[src/rtl/vp_pkg.sv]
// Shared definitions for the vector-processor instruction sequencer:
// instruction word layout, opcode values, FSM states and hold-time lookup.
package vp_pkg;

  localparam int INSTR_W = 13;

  localparam logic [1:0] OP_LOAD  = 2'b00;
  localparam logic [1:0] OP_STORE = 2'b01;
  localparam logic [1:0] OP_ADD   = 2'b10;
  localparam logic [1:0] OP_MUL   = 2'b11;

  // Field positions inside an instruction word
  localparam int OPC_HI  = 12;
  localparam int OPC_LO  = 11;
  localparam int REG_HI  = 10;
  localparam int REG_LO  = 9;
  localparam int ADDR_HI = 8;
  localparam int ADDR_LO = 0;

  typedef enum logic [1:0] {
    ST_IDLE  = 2'd0,
    ST_ISSUE = 2'd1,
    ST_HOLD  = 2'd2,
    ST_DONE  = 2'd3
  } seq_state_t;

  // Number of cycles an instruction with opcode opc stays on the bus
  function automatic int hold_cycles(input logic [1:0] opc,
                                     input int load_cyc,
                                     input int store_cyc,
                                     input int alu_cyc);
    case (opc)
      OP_LOAD:        return load_cyc;
      OP_STORE:       return store_cyc;
      OP_ADD, OP_MUL: return alu_cyc;
      default:        return alu_cyc;
    endcase
  endfunction

endpackage

[src/rtl/vp_prog_buffer.sv]
// Program buffer: DEPTH instruction words, synchronous write, asynchronous
// read so the sequencer can register the word in the same cycle it decides
// to issue it.
module vp_prog_buffer
  import vp_pkg::*;
#(
  parameter int DEPTH = 32,
  parameter int AW    = 5
) (
  input  logic               clk,
  input  logic               we,
  input  logic [AW-1:0]      waddr,
  input  logic [INSTR_W-1:0] wdata,
  input  logic [AW-1:0]      raddr,
  output logic [INSTR_W-1:0] rdata
);

  logic [INSTR_W-1:0] mem [DEPTH];

  // Write port; contents intentionally survive reset
  always_ff @(posedge clk) begin
    if (we) begin
      mem[waddr] <= wdata;
    end
  end

  assign rdata = mem[raddr];

endmodule

[src/rtl/vp_instr_sequencer.sv]
// Instruction sequencer: runs a stored program onto the processor's
// instruction bus, holding each word for an opcode-dependent number of
// cycles with no gaps between consecutive words.
module vp_instr_sequencer
  import vp_pkg::*;
#(
  parameter int DEPTH     = 32,
  parameter int AW        = 5,
  parameter int LOAD_CYC  = 3,
  parameter int STORE_CYC = 2,
  parameter int ALU_CYC   = 3
) (
  input  logic               clk,
  input  logic               reset,
  input  logic               prog_we,
  input  logic [AW-1:0]      prog_addr,
  input  logic [INSTR_W-1:0] prog_data,
  input  logic [AW:0]        prog_len,
  input  logic               start,
  input  logic               halt,
  output logic [INSTR_W-1:0] instruction,
  output logic               instr_valid,
  output logic               busy,
  output logic               done,
  output logic               halted,
  output logic               prog_err,
  output logic [AW-1:0]      pc
);

  localparam int MAX_LS = (LOAD_CYC > STORE_CYC) ? LOAD_CYC : STORE_CYC;
  localparam int MAX_W  = (MAX_LS > ALU_CYC) ? MAX_LS : ALU_CYC;
  localparam int CW     = $clog2(MAX_W) + 1;
  localparam logic [AW:0] LEN_MAX = (AW+1)'(DEPTH);

  seq_state_t         state_reg, state_next;
  logic [AW-1:0]      pc_reg;
  logic [AW:0]        len_reg;
  logic [CW-1:0]      cnt_reg;
  logic [INSTR_W-1:0] instr_reg;
  logic               valid_reg, busy_reg, done_reg, halted_reg, prog_err_reg;
  logic               halt_pend_reg;

  logic               run_active, busy_next, is_last, stop_req;
  logic               issue, capture_len;
  logic [AW-1:0]      rd_addr;
  logic [INSTR_W-1:0] rd_data;
  logic [AW:0]        len_clamped, len_m1;
  logic [CW-1:0]      hold_load;

  assign run_active  = (state_reg == ST_ISSUE) || (state_reg == ST_HOLD);
  assign busy_next   = (state_next == ST_ISSUE) || (state_next == ST_HOLD);
  assign len_clamped = (prog_len > LEN_MAX) ? LEN_MAX : prog_len;
  assign len_m1      = len_reg - 1'b1;
  assign is_last     = ({1'b0, pc_reg} == len_m1);
  // A halt seen on the final cycle of an instruction takes effect at once
  assign stop_req    = halt_pend_reg | halt;
  assign hold_load   = CW'(hold_cycles(rd_data[OPC_HI:OPC_LO],
                                       LOAD_CYC, STORE_CYC, ALU_CYC) - 1);

  vp_prog_buffer #(
    .DEPTH (DEPTH),
    .AW    (AW)
  ) u_buf (
    .clk   (clk),
    .we    (prog_we && !run_active),
    .waddr (prog_addr),
    .wdata (prog_data),
    .raddr (rd_addr),
    .rdata (rd_data)
  );

  // Next-state decision; "issue" loads the next word onto the bus so it
  // appears directly after the previous word's last hold cycle
  always_comb begin
    state_next  = state_reg;
    issue       = 1'b0;
    capture_len = 1'b0;
    rd_addr     = '0;
    case (state_reg)
      ST_IDLE: begin
        if (start) begin
          capture_len = 1'b1;
          if (len_clamped != '0) begin
            issue      = 1'b1;
            state_next = ST_ISSUE;
          end else begin
            state_next = ST_DONE;
          end
        end
      end
      ST_ISSUE, ST_HOLD: begin
        if (cnt_reg == '0) begin
          if (is_last || stop_req) begin
            state_next = ST_DONE;
          end else begin
            issue      = 1'b1;
            rd_addr    = pc_reg + 1'b1;
            state_next = ST_ISSUE;
          end
        end else begin
          state_next = ST_HOLD;
        end
      end
      ST_DONE: state_next = ST_IDLE;
      default: state_next = ST_IDLE;
    endcase
  end

  // State, counters and all output registers
  always_ff @(posedge clk) begin
    if (reset) begin
      state_reg     <= ST_IDLE;
      pc_reg        <= '0;
      len_reg       <= '0;
      cnt_reg       <= '0;
      instr_reg     <= '0;
      valid_reg     <= 1'b0;
      busy_reg      <= 1'b0;
      done_reg      <= 1'b0;
      halted_reg    <= 1'b0;
      prog_err_reg  <= 1'b0;
      halt_pend_reg <= 1'b0;
    end else begin
      state_reg     <= state_next;
      busy_reg      <= busy_next;
      done_reg      <= (state_next == ST_DONE);
      halted_reg    <= (state_next == ST_DONE) && run_active && stop_req;
      prog_err_reg  <= prog_we && run_active;
      halt_pend_reg <= busy_next ? (halt_pend_reg | (run_active & halt)) : 1'b0;
      if (capture_len) begin
        len_reg <= len_clamped;
      end
      if (issue) begin
        instr_reg <= rd_data;
        valid_reg <= 1'b1;
        pc_reg    <= rd_addr;
        cnt_reg   <= hold_load;
      end else begin
        if (run_active && cnt_reg != '0) begin
          cnt_reg <= cnt_reg - 1'b1;
        end
        if (state_next == ST_DONE) begin
          valid_reg <= 1'b0;
        end
      end
    end
  end

  assign instruction = instr_reg;
  assign instr_valid = valid_reg;
  assign busy        = busy_reg;
  assign done        = done_reg;
  assign halted      = halted_reg;
  assign prog_err    = prog_err_reg;
  assign pc          = pc_reg;

endmodule
[config.mk]
export PLATFORM = ihp-sg13g2
export DESIGN_NAME = vp_instr_sequencer
export DESIGN_NICKNAME = d
export VERILOG_FILES = /design/src/rtl/vp_pkg.sv /design/src/rtl/vp_prog_buffer.sv /design/src/rtl/vp_instr_sequencer.sv
export SDC_FILE = /design/constraint.sdc
export NUM_CORES = 1
export LEC_CHECK = 0
export ABC_CLOCK_PERIOD_IN_PS = 2900
export BUFFER_PORTS_ARGS = -buffer_cell sg13g2_buf_2
export CAP_MARGIN = 20
export CORE_UTILIZATION = 39
export DETAILED_ROUTE_END_ITERATION = 8
export PLACE_DENSITY = 0.65
export SLEW_MARGIN = 20
export SYNTH_ARGS = -nofsm -noshare
export SYNTH_HDL_FRONTEND = slang
export SYNTH_SLANG_ARGS = --single-unit
[constraint.sdc]
create_clock -name clk -period 2.9 [get_ports clk]
set_clock_uncertainty 0.1 [all_clocks]
set_input_delay 0.145 -clock clk [delete_from_list [all_inputs] [get_ports clk]]
set_output_delay 0.145 -clock clk [all_outputs]
set_load 0.01 [all_outputs]
==> qor.txt <==
Die area = 129000 µm²
RSZ-0062 raised after global routing = false
Most frequent cell after synthesis = dfrbpq_1
Setup tns final = 0 ps
Critical Path End Type = register
LEAKAGE = 3780 nW
Critical path's slowest cell = nor4_2
Library cells used by synthesis = 37
Via count = 16.7k
Int Power = 16.8 mW
Grt peak-use layer = Metal2
Seq pwr share = 56.6%
Clock transition at the registers of the reported paths = 20 ps
Sequential area share after synthesis = 53.8%
Worst EP arrival = 2810 ps
Cell Pwr Density = 433 nW/µm²
Grt Metal3 use = 15.6%
Via density = 6.26
DRC = 0
R2R Setup Slk = 190 ps
Switch share = 19.9%
I/O Buffers = 51
Design area = 48500 µm²
Die height = 360 µm
WP depth = 11
Syn Area/Cell = 20.1 µm²
Final worst slack = 189 ps
Drt wl/cell = 35.1 µm
Ratio of cells with drive above 1 in the final layout = 7.46%
Clock sinks = 451
Grt Metal2 use = 22.3%
Ranking of synthesized cells by area = dfrbpq_1 54%, mux2_1 19%, o21ai_1 3.6%
Initial Util = 39.5%
Final #Nets = 2691
Setup-failing EPs final = 0
Slew Limit Fails = 0
Worst Path Buf+Inv = 2
Vias in the first global route = 17.3k
Max cap viols = 0
Mapped Cells = 2039
Switching power = 4.18 mW
Drt first pass iters = 5
Max reg flops = 416
CTS root buffer = buf_16
Combinational fraction of design power = 14.5%
GR Metal4 Demand/Resource = 0.287%
Crit-path max cell delay = 310 ps
Top Family by Delay on Critical Path = simple AND/OR/NAND/NOR gates
CP Max Fanout = 8
Crit Path Class = register to register
WL final = 93600 µm
Core area = 104000 µm²
Clock network power share = 28.9%
WHS Path Cells = 4
Worst Reg-to-Reg Cells = 11
Die Span X = 360 µm
Synth area leader = dfrbpq_1
Worst R2R End = instruction[9]
Post-Syn Area = 41100 µm²
Inst Count DP = 2562
First-pass GRT wire length = 137000 µm
Clock buffer depth = 3
Post-DP Area = 44400 µm²
Post-Layout Cell Count = 2668
Rel. slew slack = 73.5%
Critical path cell sequence = buf_1 > buf_1 > nand4_1 > xnor2_1 > nand2b_1 > nor2_2 > nand2_2 > nor4_2 > a22oi_1 > nand4_1 > nor2b_1
Primary FF master, synth = dfrbpq_1
CTS tree = done
Worst Hold End = len_reg[4]
Skew-Pair Late Insertion Delay = 320 ps
N_diodes = 0
Tap cells = 0
Status = finished with violations
Initial antenna violation count = 0
Cts bufs inserted = 74
Max Clk Rate = 369 MHz
CP required = 3000 ps
Cell Rows = 85
Total GRT Usage = 9.42%
Failing checks = fanout limit
Final hold viol count = 0
Worst hold path class = input pin to register
#FFs+latches synth = 451
Number of antenna-violating nets in the routed design = 0
CP startpoint = pc[1]
Yosys warnings = 1
Iteration-0 DRC Markers = 1194
Largest net degree at the start of global routing = 17
HP Start = start
Reg2reg start = pc[1]
Max-fanout violation count = 1
Total gr overflow = 0
DP Wirelength = 72400 µm
GPL Wtd Cong = 0.500
Worst slew pin tran = 665 ps
Placement Setup Slack = 192 ps
Startpoint Class = register
Final period util = 93.5%
Top post-synthesis cells by count = 451 x dfrbpq_1, 433 x mux2_1, 162 x o21ai_1
IO Pins = 52
Area Growth Syn to Fin = 18.0%
CTS H-tree lvls = 4
Peak supply drop = 6200 µV
Top-area cell type share of the netlist area = 53.8%
Fin crit period = 2710 ps
stage by stage:
step | hold WS, ps | power [mW] | utilization (%)
global route | 86.0 | 21.7 | 46.6
CTS | 75.7 | 21.0 | 46.6
floorplan | 135 | 13.9 | -
detailed placement | 196 | 14.9 | 42.6
global placement | 193 | 14.8 | 42.6
finish | 134 | 21.0 | 46.6
final cells by class:
| type | count | area (µm²) |
|---|---|---|
| inverter | 36 | 196 |
| sequential | 451 | 22100 |
| multi-input combinational | 1322 | 16300 |
| timing repair buffer | 326 | 2850 |
| clock buffer | 82 | 3720 |
| fill | 5902 | 55600 |
| tie | 451 | 3270 |
worst min-delay path: stages:
cell,delay (ps)
buf_2,60
nand2_1,130
nand2_1,90
a21oi_1,60
logic make-up (layout without fill, tap and decap cells):
logic type	Yosys count	count (layout)	share of synthesized area, %
buffers and inverters	265	444	6.44
multiplexers	439	439	19.7
XOR/XNOR	14	14	0.495
other	1	451	0.0177
AND/OR/NAND/NOR	552	552	11.8
flip-flops	451	451	53.8
AO/OA/AOI/OAI	317	317	7.75
power groups by stage:
stage	Sequential [mW]	Clock [mW]	Combinational [mW]
3_3_place_gp	11.9	0	2.90
5_1_grt	12.0	6.35	3.32
6_report	11.9	6.07	3.05
4_1_cts	11.9	6.10	3.01
3_5_place_dp	11.9	0	2.95
2_1_floorplan	11.6	0	2.29
metal layers:
metal / wire, µm / up-vias
Metal4: 3540 / 16
Metal1: - / 8283
Metal2: 47000 / 7927
Metal5: 199 / -
Metal3: 42900 / 484
timing repair:
item / CTS / global route
setup endpoints to repair: 0 / 2
setup buffers: 0 / 0
gates resized for setup: 0 / 1
hold buffers: 24 / 0
endpoints found under the hold margin: 69 / 0
worst max path at each step:
| stage | endpoint | slack (ps) |
|---|---|---|
| 2_1_floorplan | instruction[8] | 1040 |
| 3_3_place_gp | instruction[5] | 250 |
| 3_5_place_dp | instruction[2] | 190 |
| 4_1_cts | instruction[2] | 170 |
| 5_1_grt | instruction[2] | 60 |
| 6_report | instruction[9] | 190 |
cells in the final DEF, fill, tap and decap left out, types with 70 or more instances in the layout:
cell type,synthesis,routed
o21ai_1,162,162
tiehi,1,451
buf_1,108,213
nor2_1,112,112
nand2_1,126,126
mux2_1,433,433
buf_16,1,82
buf_2,61,77
dfrbpq_1,451,451
nand2b_1,70,70
No activity file was read; power rests on OpenSTA's default activity.
